`src/rtl/onehot_decoder_if.sv`:
```
// Request handshake bundle for onehot_decoder.
// Carries the binary code, the no-request flag and valid/ready.
interface onehot_decoder_if;
  logic y2;
  logic y1;
  logic y0;
  logic y;
  logic in_valid;
  logic in_ready;

  modport master (
    output y2, y1, y0, y, in_valid,
    input  in_ready
  );

  modport slave (
    input  y2, y1, y0, y, in_valid,
    output in_ready
  );
endinterface

```
`src/rtl/onehot_decoder.sv`:
```
// Queued binary-to-one-hot decoder: each code drives one line of h
// for HOLD cycles, followed by GAP idle cycles, through a 2-deep FIFO.
module onehot_decoder #(
  parameter int unsigned HOLD = 4,
  parameter int unsigned GAP  = 1
) (
  input  logic              clk,
  input  logic              rst_n,
  onehot_decoder_if.slave   in_if,
  output logic [7:0]        h,
  output logic              busy,
  output logic [7:0]        none_cnt
);

  localparam logic [1:0] IDLE  = 2'd0;
  localparam logic [1:0] DRIVE = 2'd1;
  localparam logic [1:0] GAP_S = 2'd2;

  localparam logic [7:0] HOLD_M1 = 8'(HOLD - 1);
  localparam logic [7:0] GAP_M1  =
    (GAP == 0) ? 8'd0 : 8'(GAP - 1);
  localparam bit HAS_GAP = (GAP != 0);

  logic [1:0] state;
  logic [7:0] hold_cnt;
  logic [7:0] gap_cnt;

  logic [2:0] fifo_q [2];
  logic       wr_ptr;
  logic       rd_ptr;
  logic [1:0] count;

  logic [2:0] code;
  logic [2:0] head;
  logic [7:0] head_oh;
  logic       accept;
  logic       push;
  logic       pop;
  logic       drop;
  logic       hold_done;

  assign code    = {in_if.y2, in_if.y1, in_if.y0};
  assign in_if.in_ready = (count != 2'd2);
  assign accept  = in_if.in_valid & in_if.in_ready;
  assign push    = accept & ~in_if.y;
  assign drop    = accept & in_if.y;
  assign head    = fifo_q[rd_ptr];
  assign head_oh = 8'd1 << head;
  assign busy    = (state != IDLE) | (count != 2'd0);
  assign hold_done = (hold_cnt == 8'd0);

  // Pops happen only where a new code is loaded into h.
  always_comb begin
    pop = 1'b0;
    case (state)
      IDLE:    pop = (count != 2'd0);
      DRIVE:   pop = hold_done & ~HAS_GAP
                   & (count != 2'd0);
      default: pop = 1'b0;
    endcase
  end

  always_ff @(posedge clk or negedge rst_n) begin
    if (!rst_n) begin
      fifo_q[0] <= 3'd0;
      fifo_q[1] <= 3'd0;
      wr_ptr    <= 1'b0;
      rd_ptr    <= 1'b0;
      count     <= 2'd0;
    end else begin
      if (push) begin
        fifo_q[wr_ptr] <= code;
        wr_ptr         <= ~wr_ptr;
      end
      if (pop) rd_ptr <= ~rd_ptr;
      unique case ({push, pop})
        2'b10:   count <= count + 2'd1;
        2'b01:   count <= count - 2'd1;
        default: count <= count;
      endcase
    end
  end

  always_ff @(posedge clk or negedge rst_n) begin
    if (!rst_n) begin
      state    <= IDLE;
      h        <= 8'd0;
      hold_cnt <= 8'd0;
      gap_cnt  <= 8'd0;
    end else begin
      case (state)
        IDLE: begin
          if (pop) begin
            h        <= head_oh;
            hold_cnt <= HOLD_M1;
            state    <= DRIVE;
          end
        end
        DRIVE: begin
          if (!hold_done) begin
            hold_cnt <= hold_cnt - 8'd1;
          end else if (HAS_GAP) begin
            h       <= 8'd0;
            gap_cnt <= GAP_M1;
            state   <= GAP_S;
          end else if (pop) begin
            h        <= head_oh;
            hold_cnt <= HOLD_M1;
          end else begin
            h     <= 8'd0;
            state <= IDLE;
          end
        end
        GAP_S: begin
          if (gap_cnt == 8'd0) state <= IDLE;
          else gap_cnt <= gap_cnt - 8'd1;
        end
        default: begin
          h     <= 8'd0;
          state <= IDLE;
        end
      endcase
    end
  end

  always_ff @(posedge clk or negedge rst_n) begin
    if (!rst_n) begin
      none_cnt <= 8'd0;
    end else if (drop && none_cnt != 8'hff) begin
      none_cnt <= none_cnt + 8'd1;
    end
  end

endmodule

```
`src/flat_wrapper.sv`:
```
// flat-port wrapper written by rule: the top's interface ports become plain ports
module onehot_decoder_flat 
#(
  parameter int unsigned HOLD = 4,
  parameter int unsigned GAP  = 1
)
  (clk, rst_n, h, busy, none_cnt, in_if_y2, in_if_y1, in_if_y0, in_if_y, in_if_in_valid, in_if_in_ready);
  onehot_decoder_if in_if_i ();
  input  logic clk;
  input  logic rst_n;
  output logic [7:0] h;
  output logic busy;
  output logic [7:0] none_cnt;
  input wire logic [$bits(in_if_i.y2)-1:0] in_if_y2;
  input wire logic [$bits(in_if_i.y1)-1:0] in_if_y1;
  input wire logic [$bits(in_if_i.y0)-1:0] in_if_y0;
  input wire logic [$bits(in_if_i.y)-1:0] in_if_y;
  input wire logic [$bits(in_if_i.in_valid)-1:0] in_if_in_valid;
  output wire logic [$bits(in_if_i.in_ready)-1:0] in_if_in_ready;
  assign in_if_i.y2 = in_if_y2;
  assign in_if_i.y1 = in_if_y1;
  assign in_if_i.y0 = in_if_y0;
  assign in_if_i.y = in_if_y;
  assign in_if_i.in_valid = in_if_in_valid;
  assign in_if_in_ready = in_if_i.in_ready;
  onehot_decoder #(.HOLD(HOLD), .GAP(GAP)) u_core (.clk(clk), .rst_n(rst_n), .in_if(in_if_i), .h(h), .busy(busy), .none_cnt(none_cnt));
endmodule
```
`config.mk`:
```
export PLATFORM = asap7
export DESIGN_NAME = onehot_decoder_flat
export DESIGN_NICKNAME = d
export VERILOG_FILES = /design/src/rtl/onehot_decoder_if.sv /design/src/rtl/onehot_decoder.sv /design/src/flat_wrapper.sv
export SDC_FILE = /design/constraint.sdc
export NUM_CORES = 1
export LEC_CHECK = 0
export ABC_AREA = 1
export BUFFER_PORTS_ARGS = -buffer_cell BUFx4_ASAP7_75t_R
export CORE_MARGIN = 1.2
export CORE_UTILIZATION = 60
export CORNER = TC
export DETAILED_ROUTE_END_ITERATION = 7
export HOLD_SLACK_MARGIN = 8.0
export PLACE_DENSITY = 0.89
export SLEW_MARGIN = 25
export SYNTH_ARGS = -nofsm -noshare
export SYNTH_HDL_FRONTEND = slang
export SYNTH_SLANG_ARGS = --single-unit
```
`constraint.sdc`:
```
# times in ps, capacitances in fF
create_clock -name clk -period 280 [get_ports clk]
set_input_delay 0 -clock clk [delete_from_list [all_inputs] [get_ports clk]]
set_output_delay 0 -clock clk [all_outputs]
set_load 2 [all_outputs]
```
`asap7_excerpts/config.mk`:
```
# From asap7/config.mk (excerpt)
# The design's config.mk overrides what is set with ?=.
export DONT_USE_CELLS          = *x1p*_ASAP7* *xp*_ASAP7*
export DONT_USE_CELLS          += SDF* ICG*
export PLACE_DENSITY ?= 0.60
export MIN_ROUTING_LAYER       ?= M2
export MIN_CLK_ROUTING_LAYER   ?= M4
export MAX_ROUTING_LAYER       ?= M7
```
`asap7_excerpts/tech.lef`:
```
# From asap7/lef/asap7_tech_1x_201209.lef (excerpt)
LAYER M1
  TYPE ROUTING ;
  DIRECTION VERTICAL ;
  PITCH 0.036 ;
  WIDTH 0.018 ;
END M1
LAYER M2
  TYPE ROUTING ;
  DIRECTION HORIZONTAL ;
  WIDTH 0.018 ;
  PITCH 0.045 0.036 ;
END M2
LAYER M3
  TYPE ROUTING ;
  DIRECTION VERTICAL ;
  PITCH 0.036 ;
  WIDTH 0.018 ;
END M3
LAYER M4
  TYPE ROUTING ;
  DIRECTION HORIZONTAL ;
  PITCH 0.048 ;
  WIDTH 0.024 ;
END M4
LAYER M5
  TYPE ROUTING ;
  DIRECTION VERTICAL ;
  PITCH 0.048 ;
  WIDTH 0.024 ;
END M5
LAYER M6
  TYPE ROUTING ;
  DIRECTION HORIZONTAL ;
  PITCH 0.064 ;
  WIDTH 0.032 ;
END M6
LAYER M7
  TYPE ROUTING ;
  DIRECTION VERTICAL ;
  PITCH 0.064 ;
  WIDTH 0.032 ;
  TYPE ROUTING ;
  DIRECTION VERTICAL ;
END M7
# From asap7/lef/asap7sc7p5t_28_R_1x_220121a.lef (excerpt)
SITE asap7sc7p5t
  CLASS CORE ;
  SIZE 0.054 BY 0.270 ;
END asap7sc7p5t
```
`asap7_excerpts/setRC.tcl`:
```
# From asap7/setRC.tcl (excerpt)
# kohm/um and fF/um, for estimates until the routed wires are extracted.
set_layer_rc -layer M2 -resistance 4.62311E-02 -capacitance 1.84542E-01
set_layer_rc -layer M3 -resistance 3.63251E-02 -capacitance 1.53955E-01
set_layer_rc -layer M4 -resistance 2.03083E-02 -capacitance 1.89434E-01
set_layer_rc -layer M5 -resistance 1.93005E-02 -capacitance 1.71593E-01
set_layer_rc -layer M6 -resistance 1.18619E-02 -capacitance 1.76146E-01
set_layer_rc -layer M7 -resistance 1.25311E-02 -capacitance 1.47030E-01
set_wire_rc -signal -resistance 3.23151E-02 -capacitance 1.73323E-01
set_wire_rc -clock -resistance 5.13971E-02 -capacitance 1.44549E-01
```
`asap7_excerpts/cells.lib`:
```
/* An excerpt, not the whole library; the values are those that the flow read. Cells: for some kinds
   of gate, the type with the most total area after synthesis of run 1. It also covers part of the
   worst setup path after synthesis of run 1. Delay tables are given for some arcs of that path.
   Where several tables fit an arc's edges, the slowest sets its delay; tables that set no delay on
   this path are left out. All files have the units and conditions of the first. Other cells,
   attributes and tables are omitted. */
/* asap7/lib/NLDM/asap7sc7p5t_OA_RVT_TT_nldm_211120.lib.gz */
library (asap7sc7p5t_OA_RVT_TT_nldm_211120) {
  delay_model : table_lookup;
  capacitive_load_unit (1,ff);
  leakage_power_unit : "1pW";
  time_unit : "1ps";
  voltage_unit : "1V";
  input_threshold_pct_fall : 50;
  input_threshold_pct_rise : 50;
  nom_temperature : 25;
  nom_voltage : 0.7;
  output_threshold_pct_fall : 50;
  output_threshold_pct_rise : 50;
  slew_lower_threshold_pct_fall : 10;
  slew_lower_threshold_pct_rise : 10;
  slew_upper_threshold_pct_fall : 90;
  slew_upper_threshold_pct_rise : 90;
  operating_conditions (PVT_0P7V_25C) {
    process : 1;
    temperature : 25;
    voltage : 0.7;
  }
  lu_table_template (delay_template_7x7_x1) {
    variable_1 : input_net_transition;
    variable_2 : total_output_net_capacitance;
  }
  cell (OAI21x1_ASAP7_75t_R) {
    area : 0.11664;
    leakage_power () {
      value : 140.085;
    }
    pin (Y) {
      direction : output;
      function : "(!A1 * !A2) + (!B)";
      max_capacitance : 46.08;
      timing () {
        related_pin : "B";
        timing_sense : negative_unate;
        timing_type : combinational;
        when : "(!A1 * A2)";
        cell_rise (delay_template_7x7_x1) {
          index_1 ("5, 10, 20, 40, 80, 160, 320");
          index_2 ("0.72, 1.44, 2.88, 5.76, 11.52, 23.04, 46.08");
          values ( \
            "5.88369, 7.38164, 10.3578, 16.1743, 27.6714, 50.6539, 96.2304", \
            "7.60253, 9.22537, 12.1412, 17.976, 29.5605, 52.441, 97.9558", \
            "10.0604, 12.2765, 15.8883, 21.7398, 33.3176, 56.1454, 101.611", \
            "13.3827, 16.5399, 21.5145, 29.0774, 40.9278, 63.4128, 109.339", \
            "17.9001, 22.2885, 29.1687, 39.7426, 55.1024, 79.0053, 123.973", \
            "23.9921, 30.0369, 39.4875, 54.3169, 75.889, 107.361, 154.853", \
            "32.6278, 40.5544, 53.4187, 73.6242, 103.975, 147.918, 211.22" \
          );
        }
      }
    }
    pin (A1) {
      direction : input;
      capacitance : 1.1124;
    }
    pin (A2) {
      direction : input;
      capacitance : 0.952497;
    }
    pin (B) {
      direction : input;
      capacitance : 1.25069;
    }
  }
}
/* asap7/lib/NLDM/asap7sc7p5t_SEQ_RVT_TT_nldm_220123.lib */
library (asap7sc7p5t_SEQ_RVT_TT_nldm_220123) {
  cell (DFFASRHQNx1_ASAP7_75t_R) {
    area : 0.37908;
    leakage_power () {
      value : 288.555;
    }
    pin (QN) {
      direction : output;
      function : "IQN";
      max_capacitance : 46.08;
    }
    pin (CLK) {
      direction : input;
      capacitance : 0.462899;
    }
    pin (D) {
      direction : input;
      capacitance : 0.561679;
    }
    pin (RESETN) {
      direction : input;
      capacitance : 0.73979;
    }
    pin (SETN) {
      direction : input;
      capacitance : 1.07945;
    }
    ff (IQN,IQNN) {
      clear : "!SETN";
      clocked_on : "CLK";
      next_state : "!D";
      preset : "!RESETN";
    }
  }
}
/* asap7/lib/NLDM/asap7sc7p5t_SIMPLE_RVT_TT_nldm_211120.lib.gz */
library (asap7sc7p5t_SIMPLE_RVT_TT_nldm_211120) {
  lu_table_template (delay_template_7x7_x1) {
    variable_1 : input_net_transition;
    variable_2 : total_output_net_capacitance;
  }
  cell (NAND2x1_ASAP7_75t_R) {
    area : 0.08748;
    leakage_power () {
      value : 91.2355;
    }
    pin (Y) {
      direction : output;
      function : "(!A) + (!B)";
      max_capacitance : 46.08;
      timing () {
        related_pin : "A";
        timing_sense : negative_unate;
        timing_type : combinational;
        cell_rise (delay_template_7x7_x1) {
          index_1 ("5, 10, 20, 40, 80, 160, 320");
          index_2 ("0.72, 1.44, 2.88, 5.76, 11.52, 23.04, 46.08");
          values ( \
            "10.3771, 13.3413, 19.1228, 30.5845, 53.379, 98.8811, 189.833", \
            "12.0925, 15.154, 20.9162, 32.3863, 55.2153, 100.62, 191.583", \
            "15.7507, 18.7545, 24.5881, 36.0576, 58.8838, 104.254, 195.214", \
            "21.3315, 25.3203, 32.1452, 43.7216, 66.2966, 111.945, 202.613", \
            "29.1912, 34.8475, 43.9521, 58.3469, 81.6269, 126.7, 217.199", \
            "40.4332, 48.1528, 60.5689, 80.4883, 110.823, 157.212, 247.532", \
            "57.4361, 67.6185, 84.5849, 111.54, 153.242, 214.379, 309.309" \
          );
        }
      }
    }
    pin (A) {
      direction : input;
      capacitance : 0.990183;
    }
    pin (B) {
      direction : input;
      capacitance : 0.990331;
    }
  }
  cell (NOR2x1_ASAP7_75t_R) {
    area : 0.08748;
    leakage_power () {
      value : 82.0628;
    }
    pin (Y) {
      direction : output;
      function : "(!A * !B)";
      max_capacitance : 46.08;
    }
    pin (A) {
      direction : input;
      capacitance : 1.00136;
    }
    pin (B) {
      direction : input;
      capacitance : 1.01718;
    }
  }
}
```
---- Yosys cells after proc, flatten, opt, wreduce, memory -nomap -nowiden ----
Cells that the tools add are included.
operators by class
  add/subtract/negate cells ............... 5
  order comparisons ....................... 3
  equality and inequality tests ........... 11
  shift-type cells ........................ 1
  mux-type cells .......................... 20
  bitwise gates (word level) .............. 10
  reductions and logical operators ........ 14
operator list
  cell                   count
  $mux W8                5
  $pmux W8 S2            2
  $pmux W8 S3            1
  $logic_not A8 Y1       2
  $sub A8 B1 Y8 const B  2
  $mux W3                4
  $reduce_and A3 Y1      4
  $reduce_bool A2 Y1     5
  $add A8 B1 Y8 const B  1
  $ne A8 B8 Y1 const B   1
  $shl A1 B3 Y8 const A  1
  $bwmux W6              1
  $mux W2                3
  $ne A2 B1 Y1 const B   3
  $ne A2 B2 Y1 const B   3
  $pmux W2 S3            1
  $eq A2 B1 Y1 const B   2
  $eq A2 B2 Y1 const B   2
  $ge A2 B2 Y1 const B   2
  $not A1 Y1             4
  $not A1 Y2             2
  $pmux W2 S2            1
  $and A1 B1 Y1          3
  $demux W3 S1           1
  7 further kinds        8
storage, ports and cells
  flip-flop bits (word level) ............. 44
  output and inout bits ................... 18
  word-level logic and storage cells ...... 74

---- Depth between registers and ports, before layout ----
Gate-level depths: netlist of run 1.
  depth after elaboration ................. 7
  gate-level depth with buffers ........... 8

---- Worst setup path after synthesis of run 1 ----
OpenSTA, ideal clock, no wires.
  kind .................................... flip-flop to flip-flop
  start point ............................. register u_core.hold_cnt[0]
  end point ............................... register u_core.hold_cnt[6]
  arrival time ............................ 231.1 ps
  data required time ...................... 251.8 ps
  setup slack ............................. 20.6 ps
  cell stages (with the launch flop) ...... 8
  path buffers ............................ 1
  period minus slack after synthesis ...... 259.4 ps
  cell sequence ........................... DFFASRHQNx1 > NAND2x1 > NOR2x2 > AO21x1 > BUFx3 > INVx1 > OAI21x1 > OAI21x1
between the ends
  cells in the longest elaborated chain, start to end .. 3
RTL lines
  what                                                      RTL line                                     source
  start, declared                                           onehot_decoder.sv:25                         logic [7:0] hold_cnt;
  start signal, assigned                                    onehot_decoder.sv:101                        hold_cnt <= hold_cnt - 8'd1;
  $sub A8 B1 Y8 / $logic_not A8 Y1 (equally long branches)  onehot_decoder.sv:101, onehot_decoder.sv:50
  $mux W8 / $ne A2 B2 Y1 (equally long branches)            -
  $pmux W8 S2 / $reduce_and A3 Y1 (equally long branches)   -
Parallel ways exist; a longest one is shown, timed or not. The select of a mux whose other input is x is not followed.
A chain may end at the register's enable or synchronous reset.

---- Final worst setup path of run 1 ----
  start point ............................. register u_core.count[1]
  end point ............................... register u_core.none_cnt[0]
between the ends
  cells in the longest elaborated chain, start to end .. 4
RTL lines
  what                    RTL line               source
  start, declared         onehot_decoder.sv:31   logic [1:0] count;
  start signal, assigned  onehot_decoder.sv:77   2'b10: count <= count + 2'd1;
  start signal, assigned  onehot_decoder.sv:78   2'b01: count <= count - 2'd1;
  start signal, assigned  onehot_decoder.sv:79   default: count <= count;
  $ne A2 B2 Y1            onehot_decoder.sv:43   assign in_if.in_ready = (count != 2'd2);
  $and A1 B1 Y1           onehot_decoder.sv:44   assign accept = in_if.in_valid & in_if.in_ready;
  $and A1 B1 Y1           onehot_decoder.sv:46   assign drop = accept & in_if.y;
  $logic_and A1 B1 Y1     onehot_decoder.sv:129  end else if (drop && none_cnt != 8'hff) begin
  end signal, assigned    onehot_decoder.sv:130  none_cnt <= none_cnt + 8'd1;
  end, declared           onehot_decoder.sv:12   output logic [7:0] none_cnt
Every way passes these cells.

---- Cells and area after synthesis of run 1, for the excerpt's cell types ----
cells by type
  cell              count  total area (um^2)
  DFFASRHQNx1       44     16.680
  NAND2x1           54     4.724
  OAI21x1           33     3.849
  NOR2x1            31     2.712
  other types (22)  124    12.306
  total             286    40.270

---- Cell delays on the worst setup path before layout of run 1 ----
OpenSTA, ideal clock, no wires.
start of the path
  kind .................................... flip-flop to flip-flop
  launch clock arrival .................... 0.0 ps
arc by arc
  cell         timing arc  edge in and out  input transition (ps)  fanout  load (fF)  cell delay (ps)  arrival at the output (ps)
  DFFASRHQNx1  CLK->QN     rise->fall       0.0                    5       4.11       71.2             71.2
  NAND2x1      A->Y        fall->rise       46.0                   2       2.80       33.5             104.8
  NOR2x2       A->Y        rise->fall       38.4                   8       5.42       26.7             131.5
  AO21x1       A1->Y       fall->fall       29.3                   1       0.63       26.6             158.1
  BUFx3        A->Y        fall->fall       9.7                    6       6.57       25.2             183.3
  INVx1        A->Y        fall->rise       19.2                   3       3.15       21.9             205.2
  OAI21x1      B->Y        rise->fall       31.2                   1       1.25       16.7             221.9
  OAI21x1      B->Y        fall->rise       18.5                   1       0.56       9.2              231.1
at the end point
  arrival time ............................ 231.1 ps
  data required time ...................... 251.8 ps
  setup slack ............................. 20.6 ps

==> results of run 1 <==
[worst max path at each step]
stage / cells past startpoint / slack (ps) / start / to
6_report: 7 / 23 / u_core.count[1] / u_core.none_cnt[0]
3_3_place_gp: 7 / 25 / u_core.count[1] / u_core.none_cnt[0]
5_1_grt: 7 / 10 / u_core.count[1] / u_core.none_cnt[0]
3_5_place_dp: 7 / 22 / u_core.count[1] / u_core.none_cnt[0]
2_1_floorplan: 7 / 21 / u_core.hold_cnt[0] / u_core.hold_cnt[6]
4_1_cts: 6 / 23 / u_core.hold_cnt[3] / u_core.h[3]
[where the power goes]
part           internal [mW]  total, mW  switching (mW)
clock network         0.0381     0.0979          0.0598
logic                  0.231      0.549           0.317
registers              0.229      0.276          0.0465
total                  0.499      0.923           0.424
[area by class of cell]
class,instances,share of cell area
Timing Repair Buffer,50,0.0930
Clock buffer,7,0.0132
Sequential cell,44,0.343
Tap cell,58,0.0348
Tie cell,44,0.0396
Inverter,41,0.0396
Clock inverter,1,0.00150
Multi-Input combinational cell,194,0.435
[cells in the final DEF, fill, tap and decap left out, types with 4 or more instances in the layout]
master / count
AND2x2: 9
AO21x1: 7
AOI21x1: 11
BUFx2: 20
BUFx3: 12
BUFx4: 24
DFFASRHQNx1: 44
INVx1: 34
INVx2: 5
NAND2x1: 54
NAND2x2: 5
NAND3x1: 9
NOR2x1: 31
NOR2x2: 4
OAI21x1: 33
OAI22x1: 4
TIEHIx1: 44
XNOR2x2: 4
XOR2x2: 11
[cells by family (layout without fill, tap and decap cells)]
kind of cell,count (synthesis),in the layout,synth area share
other cells,1,44,0.00109
compound gates,59,59,0.171
flops,44,44,0.414
buf+inv,47,99,0.0597
simple gates,119,119,0.290
xor+xnor,16,16,0.0641
[state kept, by name, summed over array words and instances, names as in the netlist]
signal           cells
u_core.gap_cnt       8
u_core.rd_ptr        1
u_core.hold_cnt      8
u_core.fifo_q        6
u_core.none_cnt      8
u_core.state         2
u_core.h             8
u_core.count         2
u_core.wr_ptr        1
[per-layer routing]
layer  vias to the layer above  wire (µm)  track usage
M3                         119        300        0.142
M2                        1420        214        0.150
M7                           -          0            0
M1                        1034          -            -
M5                           0         16       0.0206
M6                           0          0            0
M4                          16         50       0.0231
[synth_stat cells]
| library cell | number |
|---|---|
| XOR2x1 | 1 |
| NOR2x2 | 4 |
| NAND2x1 | 54 |
| NAND3x1 | 9 |
| INVx1 | 34 |
| DFFASRHQNx1 | 44 |
| OA21x2 | 3 |
| INVx3 | 2 |
| NAND2x2 | 5 |
| AND4x1 | 2 |
| AO211x2 | 1 |
| XNOR2x2 | 4 |
| OAI21x1 | 33 |
| AND2x2 | 9 |
| OAI22x1 | 4 |
| BUFx3 | 3 |
| NOR3x1 | 1 |
| AO21x1 | 7 |
| AND3x1 | 3 |
| INVx2 | 5 |
| BUFx2 | 3 |
| TIEHIx1 | 1 |
| XOR2x2 | 11 |
| AOI21x1 | 11 |
| NOR2x1 | 31 |
| OR3x1 | 1 |
[through the flow]
stage                     setup slack, ps  area, µm²  cells  total power [mW]  hold slack [ps]
final                                23.1       48.6    439             0.923             9.32
after detailed placement             21.9       46.9    417             0.826             24.6
after global placement               24.5       46.9    417             0.817             24.4
after CTS                            22.8       48.6    439             0.927             10.4
after floorplan                      20.6       42.2    329             0.728            -21.2
after global routing                 9.74       48.6    439             0.962             10.6
[critical path: stages (launching register included)]
cell and delay, ps:
DFFASRHQNx1 82, INVx2 19, NAND2x2 17, NAND2x2 16, NOR2x2 17, INVx2 20, AOI21x1 38, XOR2x1 30
==> impl_metrics.py, run 1 <==
metrics = {
    "status": {
        "status": "finished clean",
    },
    "sta": {
        "clock_skew_ps": 5.52,
        "rsz0062_at_grt": "false",
        "min_period_ps": 257,
        "final-max-slew-violation-count": 0,
        "hold_viol_final": 0,
        "finalSetupViolations": 0,
        "setup_tns_ps": 0,
        "worst_slew_pin_slew_ps": 200,
        "slew_headroom": 0.375,
        "fin_crit_sh": 0.918,
        "max_freq_mhz": 3890,
    },
    "setup_path": {
        "timing.critical_path.required_ps": 320,
        "endpoint_kind": "flop",
        "critPathLaunchType": "flop",
        "r2r_cells": 7,
        "cp.arrival_ps": 297,
        "reg2reg_to": "u_core.none_cnt[0]",
        "reg2reg_setup_slack_ps": 23,
        "r2r-start": "u_core.count[1]",
        "crit_path_max_fanout": 6,
        "path_class": "flop to flop",
    },
    "synthesis": {
        "yosys_warnings": 1,
        "synth_top_cell_area_share": 0.414,
        "yosys.cell_types.count": 26,
        "yosys.area.top_type": "DFFASRHQNx1",
        "syn-cell-area_um2": 40.3,
        "syn_inst": 286,
        "avgSynthCellArea_um2": 0.141,
        "synth-seq-cells": 44,
        "ys_seq_area_frac": 0.414,
        "ys_top_cells_by_area": "DFFASRHQNx1 41%, NAND2x1 12%, OAI21x1 9.6%",
    },
    "clocking": {
        "cts_tree": "built",
        "clock_path_buffers": 2,
        "h-tree-depth": 2,
        "cts.sinks": 44,
        "cts_buffers": 5,
        "clk_latency_ps": 56,
        "clockRootBuffer": "BUFx2",
        "path_clk_slew_ps": 40,
        "cts-hold-fix-buffers": 14,
        "postCtsSetupRepairBufs": 0,
        "cts_resized": 0,
    },
    "detailed_routing": {
        "drc": 0,
        "wl_per_cell_um": 1.33,
        "dr_total_vias": 2589,
        "ant_nets": 0,
        "drt-initial-drc-count": 41,
        "wirelength_um": 582,
        "drt-vias-per-instance": 5.90,
        "dr.pass1.iters": 3,
    },
    "power_and_ir_drop": {
        "p_per_area_nw_per_um2": 19000,
        "peakVddDrop_v": 0.00571,
        "leakage_nw": 35.0,
    },
    "placed_design": {
        "hpwl_um": 452,
        "port_buffers": 24,
        "place_congestion": 0.553,
    },
    "floorplan": {
        "io_pins": 25,
        "die_area_um2": 112,
        "core_um2": 63.4,
        "die_h_um": 10.6,
        "die_x_um": 10.6,
        "start_util": 0.635,
        "num_rows": 29,
    },
    "final_layout": {
        "antenna_cells": 0,
        "fin_nets": 387,
        "drive_above_1_share": 0.268,
        "ff_latch_area_um2": 16.7,
        "num-fill-cells": 308,
        "area_delta_synth_final_pct": 20.7,
        "multi_input_area_um2": 21.1,
        "finish.utilization": 0.766,
    },
    "global_route": {
        "grt_max_degree": 45,
        "overflow": 0,
        "grt_pass1_wl_um": 1030,
        "grt_usage": 0.0689,
        "grt_pass1_vias": 2413,
    },
    "job": {
        "max-cap-violations": 0,
    },
    "worst_hold_path": {
        "hold_path_class": "primary input to asynchronous set/reset pin",
    },
}
Note: power is estimated with default switching activity, not from simulation.
==> inputs of run 2 (changes only) <==
--- a/config.mk
+++ b/config.mk
@@ -5,14 +5,13 @@
 export SDC_FILE = /design/constraint.sdc
 export NUM_CORES = 1
 export LEC_CHECK = 0
-export ABC_AREA = 1
 export BUFFER_PORTS_ARGS = -buffer_cell BUFx4_ASAP7_75t_R
 export CORE_MARGIN = 1.2
-export CORE_UTILIZATION = 60
+export CORE_UTILIZATION = 59
 export CORNER = TC
 export DETAILED_ROUTE_END_ITERATION = 7
 export HOLD_SLACK_MARGIN = 8.0
-export PLACE_DENSITY = 0.89
+export PLACE_DENSITY = 0.88
 export SLEW_MARGIN = 25
 export SYNTH_ARGS = -nofsm -noshare
 export SYNTH_HDL_FRONTEND = slang
==> run 2 against run 1 <==
  * Worst setup slack got worse by 1.9 ps
  * Die area decreased by 9.3%
  * Power decreased by 9.9%
  * Cell count decreased by 14%
  * Maximum frequency decreased by 0.75%
  * Worst hold slack improved by 0.55 ps
  * Sequential power increased by 13%
  * Flip-flop and latch count unchanged
  * Critical endpoint is now u_core.none_cnt[1]
  * Largest cell class is now registers
==> impl_metrics.py, run 2 <==
metrics = {
    "status": {
        "status": "finished clean",
    },
    "synthesis": {
        "avgSynthCellArea_um2": 0.148,
        "synth_top_cell_area_share": 0.478,
        "ys_seq_area_frac": 0.478,
        "synthArstFlopShare": 1.00,
        "yosys.cell_types.count": 30,
        "yosys_warnings": 1,
        "yosys-top-cells-count": "44 x DFFASRHQNx1, 36 x INVx1, 22 x AO21x1, 14 x AOI21x1, 13 x OAI21x1",
        "synth-seq-cells": 44,
        "syn-cell-area_um2": 34.9,
        "syn_inst": 236,
        "yosys.area.top_type": "DFFASRHQNx1",
        "synth_most_common_cell": "DFFASRHQNx1",
        "synth-main-ff-cell": "DFFASRHQNx1",
        "ys_top_cells_by_area": "DFFASRHQNx1 48%, AO21x1 5.5%, XNOR2x2 5.1%",
    },
    "power_and_ir_drop": {
        "switching_share": 0.413,
        "leakage_nw": 30.6,
        "p_per_area_nw_per_um2": 19600,
        "seq_power_share": 0.374,
        "power.share.combinational": 0.513,
        "peakVddDrop_v": 0.00513,
        "clkPwrFrac": 0.113,
        "p_sw_uw": 344,
        "intPower_uw": 488,
    },
    "clocking": {
        "clockRootBuffer": "BUFx2",
        "cts_resized": 0,
        "h-tree-depth": 2,
        "clock_path_buffers": 2,
        "clk_latency_ps": 55,
        "cts_buffers": 5,
        "path_clk_slew_ps": 40,
        "cts.sinks": 44,
        "cts_tree": "built",
    },
    "job": {
        "max-cap-violations": 0,
    },
    "final_layout": {
        "fin_nets": 329,
        "num-fill-cells": 253,
        "layout_common_cells": "44 x DFFASRHQNx1, 44 x TIEHIx1, 36 x INVx1",
        "area_delta_synth_final_pct": 21.5,
        "fin_cells": 377,
        "antenna_cells": 0,
        "drive_above_1_share": 0.303,
    },
    "detailed_routing": {
        "drc": 0,
        "dr.pass1.iters": 2,
        "wirelength_um": 572,
        "wl_per_cell_um": 1.52,
        "ant_nets": 0,
        "drt-vias-per-instance": 6.44,
        "drt-initial-drc-count": 42,
        "dr_total_vias": 2427,
    },
    "setup_path": {
        "crit_chain": "OR4x1 > OR4x1 > AND3x1 > XNOR2x2",
        "cp_slowest_stage_delay_ps": 76,
        "path_buf_inv": 0,
        "timing.critical_path.required_ps": 321,
        "critPathLaunchType": "flop",
        "r2r-start": "u_core.none_cnt[2]",
        "cp.arrival_ps": 299,
        "slowest_stage": "DFFASRHQNx1",
        "reg2reg_to": "u_core.none_cnt[1]",
        "worst_path_most_repeated_cell": "OR4x1",
        "crit_path_max_fanout": 5,
        "r2r_cells": 4,
        "path_class": "flop to flop",
        "reg2reg_setup_slack_ps": 21,
        "cp_top_family": "simple AND/OR/NAND/NOR gates",
        "endpoint_kind": "flop",
    },
    "placed_design": {
        "place_congestion": 0.528,
        "hpwl_um": 426,
        "place_inst": 354,
        "port_buffers": 24,
    },
    "floorplan": {
        "num_rows": 27,
        "die_area_um2": 102,
        "die_h_um": 10.1,
        "die_x_um": 10.1,
        "start_util": 0.629,
        "core_um2": 55.5,
        "io_pins": 25,
    },
    "sta": {
        "min_period_ps": 259,
        "clock_skew_ps": 5.28,
        "worst_slew_pin_slew_ps": 196,
        "hold_viol_final": 0,
        "finalSetupViolations": 0,
        "setup_tns_ps": 0,
        "max_freq_mhz": 3860,
        "rsz0062_at_grt": "false",
        "fin_crit_sh": 0.925,
        "final-max-slew-violation-count": 0,
        "slew_headroom": 0.388,
    },
    "global_route": {
        "grt_usage": 0.0734,
        "grt_pass1_wl_um": 980,
        "overflow": 0,
        "grt_pass1_vias": 2160,
        "grt_max_degree": 45,
    },
    "worst_hold_path": {
        "hold_path_class": "primary input to asynchronous set/reset pin",
    },
}
run 2: cell count changes in the layout (fill, tap and decap cells not counted), sizes merged, moves of 5 or more:
cell   change
BUF        -5
NAND2     -50
AND4       +5
AND3       +6
NOR2      -26
OR4        +6
OR2        +5
AO21      +15
XOR2      -12
NAND3      -8
OR3        +8
OAI21     -20
XNOR2      +7
run 2: metal layers:
layer  up-vias  wire length (µm)  track usage
M6           0                 0            0
M4          18                58       0.0234
M7           -                 0            0
M2        1339               203        0.167
M3         148               291        0.147
M1         922                 -            -
M5           0                18       0.0222
run 2: stage by stage:
step                worst slack [ps]   util  hold slack [ps]  power (mW)  cell area (µm²)
floorplan                       16.5      -            -21.2       0.651             36.8
CTS                             22.1  0.764             10.6       0.831             42.4
finish                          21.1  0.764             9.87       0.832             42.4
global route                    14.0  0.764             10.4       0.866             42.4
detailed placement              27.1  0.731             24.9       0.730             40.6
global placement                29.7  0.731             25.6       0.723             40.6
run 2: kinds of logic (layout without fill, tap and decap cells):
family	Yosys count	in the layout	synth area share
AO/OA/AOI/OAI	67	67	0.216
AND/OR/NAND/NOR	67	67	0.185
buffers and inverters	46	90	0.0685
flip-flops	44	44	0.478
XOR/XNOR	11	11	0.0506
other	1	44	0.00125
run 2: repair_timing:
item,CTS,global route
setup buffers,0,0
hold buffers,15,0
endpoints found under the hold margin,51,0
run 2: worst max path at each step:
stage                    endpoint  cells after the start          startpoint
6_report       u_core.none_cnt[1]                      4  u_core.none_cnt[2]
5_1_grt               u_core.h[3]                      4  u_core.hold_cnt[0]
3_3_place_gp   u_core.hold_cnt[4]                      4  u_core.hold_cnt[0]
4_1_cts               u_core.h[2]                      4  u_core.hold_cnt[0]
3_5_place_dp          u_core.h[1]                      4  u_core.hold_cnt[0]
2_1_floorplan   u_core.gap_cnt[0]                      5   u_core.gap_cnt[0]
run 2: power groups by stage:
stage / Clock, mW / Combinational (mW) / Sequential [mW]
floorplan: 0 / 0.348 / 0.303
global placement: 0 / 0.408 / 0.315
detailed placement: 0 / 0.414 / 0.316
CTS: 0.0961 / 0.425 / 0.310
global route: 0.102 / 0.448 / 0.316
finish: 0.0943 / 0.426 / 0.311
run 2: worst register-to-register path, stage by stage, from the launching register on:
cell	delay (ps)
DFFASRHQNx1	76
OR4x1	52
OR4x1	55
AND3x1	30
XNOR2x2	30
run 2: final cells by class:
cell class / instances / area (µm²) / area share
tie: 44 / 1.92 / 0.0454
tap: 54 / 1.57 / 0.0372
clock buffer: 7 / 0.612 / 0.0144
timing repair buffer: 45 / 4.07 / 0.0960
inverter: 37 / 1.66 / 0.0392
multi-input combinational: 145 / 15.8 / 0.372
sequential: 44 / 16.7 / 0.394
clock inverter: 1 / 0.0875 / 0.00206
==> inputs of run 3 (changes only) <==
--- a/config.mk
+++ b/config.mk
@@ -7,11 +7,11 @@
 export LEC_CHECK = 0
 export BUFFER_PORTS_ARGS = -buffer_cell BUFx4_ASAP7_75t_R
 export CORE_MARGIN = 1.2
-export CORE_UTILIZATION = 59
+export CORE_UTILIZATION = 54
 export CORNER = TC
 export DETAILED_ROUTE_END_ITERATION = 7
 export HOLD_SLACK_MARGIN = 8.0
-export PLACE_DENSITY = 0.88
+export PLACE_DENSITY = 0.85
 export SLEW_MARGIN = 25
 export SYNTH_ARGS = -nofsm -noshare
 export SYNTH_HDL_FRONTEND = slang
==> constraint.sdc (replaced) <==
# times in ps, capacitances in fF
create_clock -name clk -period 210 [get_ports clk]
set_input_delay 0 -clock clk [delete_from_list [all_inputs] [get_ports clk]]
set_output_delay 0 -clock clk [all_outputs]
set_load 2 [all_outputs]
==> run 3 against run 2 <==
  * The run now ends with setup timing unresolved
  * First-iteration DRC count rose by 90%
  * Maximum frequency rose by 9.6%
  * Non-clock buffer count rose by 50
  * Count of clock-buffer cells in the layout did not move
==> impl_metrics.py, run 3 (synthesized netlist as in run 2, its figures left out) <==
metrics = {
    "status": {
        "status": "complete, but fails checks",
        "violations": "setup timing",
    },
    "clocking": {
        "clock_path_buffers": 2,
        "clk_latency_ps": 55,
        "clockRootBuffer": "BUFx2",
        "cts.sinks": 44,
        "cts_buffers": 5,
        "h-tree-depth": 2,
        "path_clk_slew_ps": 37,
        "cts_tree": "built",
    },
    "power_and_ir_drop": {
        "p_total_mw": 1.32,
        "clkPwrFrac": 0.095,
        "leakage_nw": 41.4,
        "peakVddDrop_v": 0.00791,
        "p_sw_uw": 517,
        "switching_share": 0.390,
        "power.share.combinational": 0.612,
        "p_per_area_nw_per_um2": 27100,
        "intPower_uw": 807,
        "seq_power_share": 0.293,
    },
    "setup_path": {
        "timing.critical_path.required_ps": 249,
        "critPathLaunchType": "flop",
        "reg2reg_setup_slack_ps": -26,
        "path_class": "flop to flop",
        "reg2reg_to": "u_core.none_cnt[1]",
        "r2r_cells": 4,
        "r2r-start": "u_core.none_cnt[3]",
        "endpoint_kind": "flop",
        "cp.arrival_ps": 275,
        "crit_path_max_fanout": 5,
    },
    "detailed_routing": {
        "drt-initial-drc-count": 80,
        "wl_per_cell_um": 1.60,
        "drt-vias-per-instance": 6.20,
        "wirelength_um": 689,
        "dr_total_vias": 2674,
        "ant_nets": 0,
        "dr.pass1.iters": 4,
        "drc": 0,
    },
    "floorplan": {
        "io_pins": 25,
        "core_um2": 62.6,
        "num_rows": 29,
        "die_h_um": 10.4,
        "start_util": 0.558,
        "die_area_um2": 109,
        "die_x_um": 10.4,
    },
    "placed_design": {
        "port_buffers": 24,
        "place_area_um2": 44.4,
        "place_inst": 397,
        "hpwl_um": 469,
        "place_congestion": 0.554,
    },
    "sta": {
        "hold_viol_final": 0,
        "worst_slew_pin_slew_ps": 190,
        "max_freq_mhz": 4240,
        "fin_crit_sh": 1.12,
        "setup_tns_ps": -456,
        "min_period_ps": 236,
        "slew_headroom": 0.406,
        "finalSetupViolations": 36,
        "final-max-slew-violation-count": 0,
        "rsz0062_at_grt": "true",
        "clock_skew_ps": 5.71,
        "setup_slack_ps": -26.1,
    },
    "final_layout": {
        "drive_above_1_share": 0.426,
        "finish.utilization": 0.780,
        "final_cell_area_um2": 48.8,
        "fin_cells": 431,
        "mostFrequentLayoutCell": "BUFx3",
        "antenna_cells": 0,
        "fin_nets": 380,
        "area_delta_synth_final_pct": 39.9,
        "layout_common_cells": "45 x BUFx3, 44 x DFFASRHQNx1, 44 x TIEHIx1",
    },
    "global_route": {
        "overflow": 0,
        "m3_usage": 0.156,
        "grt_use_m2": 0.174,
        "grt_max_degree": 45,
        "grt_pass1_wl_um": 1110,
        "grt_busiest_layer": "M2",
        "grt_pass1_vias": 2436,
        "m4_usage": 0.0195,
        "grt_usage": 0.0761,
    },
    "job": {
        "max-cap-violations": 0,
    },
    "worst_hold_path": {
        "hold_path_class": "primary input to asynchronous set/reset pin",
    },
}
## run 3: cell types whose count changed in the layout (fill, tap and decap cells not counted), moves of 2 or more
cell     change
INVx1        -3
AND5x1       -2
AND5x2       +2
NAND2x2      +3
NAND2x1      -3
INVx2        +2
BUFx6f      +15
BUFx3       +39
BUFx2        -3
BUFx4        -2
## run 3: worst max path at each step
stage	start	to	slack (ps)	cells past startpoint
after floorplan	u_core.gap_cnt[0]	u_core.gap_cnt[0]	-43	5
after global placement	u_core.none_cnt[3]	u_core.none_cnt[1]	-18	4
after detailed placement	u_core.none_cnt[2]	u_core.none_cnt[1]	-23	4
after CTS	u_core.none_cnt[2]	u_core.none_cnt[1]	-25	4
after global routing	u_core.none_cnt[1]	u_core.none_cnt[3]	-30	4
final	u_core.none_cnt[3]	u_core.none_cnt[1]	-26	4
## run 3: power by group through the flow
stage / clock, mW / combinational [mW] / sequential [mW]
after detailed placement: 0 / 0.686 / 0.395
after global routing: 0.132 / 0.843 / 0.393
final: 0.125 / 0.810 / 0.388
after floorplan: 0 / 0.471 / 0.405
after CTS: 0.124 / 0.765 / 0.387
after global placement: 0 / 0.677 / 0.393
## run 3: metal layers
layer	wire, µm	vias to the layer above
M1	-	1025
M2	242	1472
M3	371	158
M4	59	19
M5	15	0
M6	0	0
M7	0	-
## run 3: per-stage QoR
stage	setup slack, ps	hold WS, ps
4_1_cts	-24.8	16.0
6_report	-26.1	15.2
2_1_floorplan	-43.1	-21.2
5_1_grt	-29.7	13.4
3_5_place_dp	-23.4	24.3
3_3_place_gp	-17.6	24.2
## run 3: cell type report
cell class	count	area (µm²)
clock buffers	7	0.642
tie cells	44	1.92
fillers	268	13.7
multi-input cells	146	16.8
inverters	37	1.72
flip-flops and latches	44	16.7
well taps	58	1.69
repair buffers	95	9.36
## run 3: worst max-delay path: stages (launching register included)
cell         delay, ps
DFFASRHQNx1         66
OR4x1               45
OR4x1               53
AND3x1              27
XNOR2x2             30
## run 3: repair_timing
item                                    in CTS  in global routing
hold buffers                                12                  0
pin swaps                                   30                 21
setup buffers                                8                  7
hold endpoints to repair                    50                  0
endpoints found under the setup margin      36                 38
gates cloned                                 1                  0
gates resized for setup                     20                 11
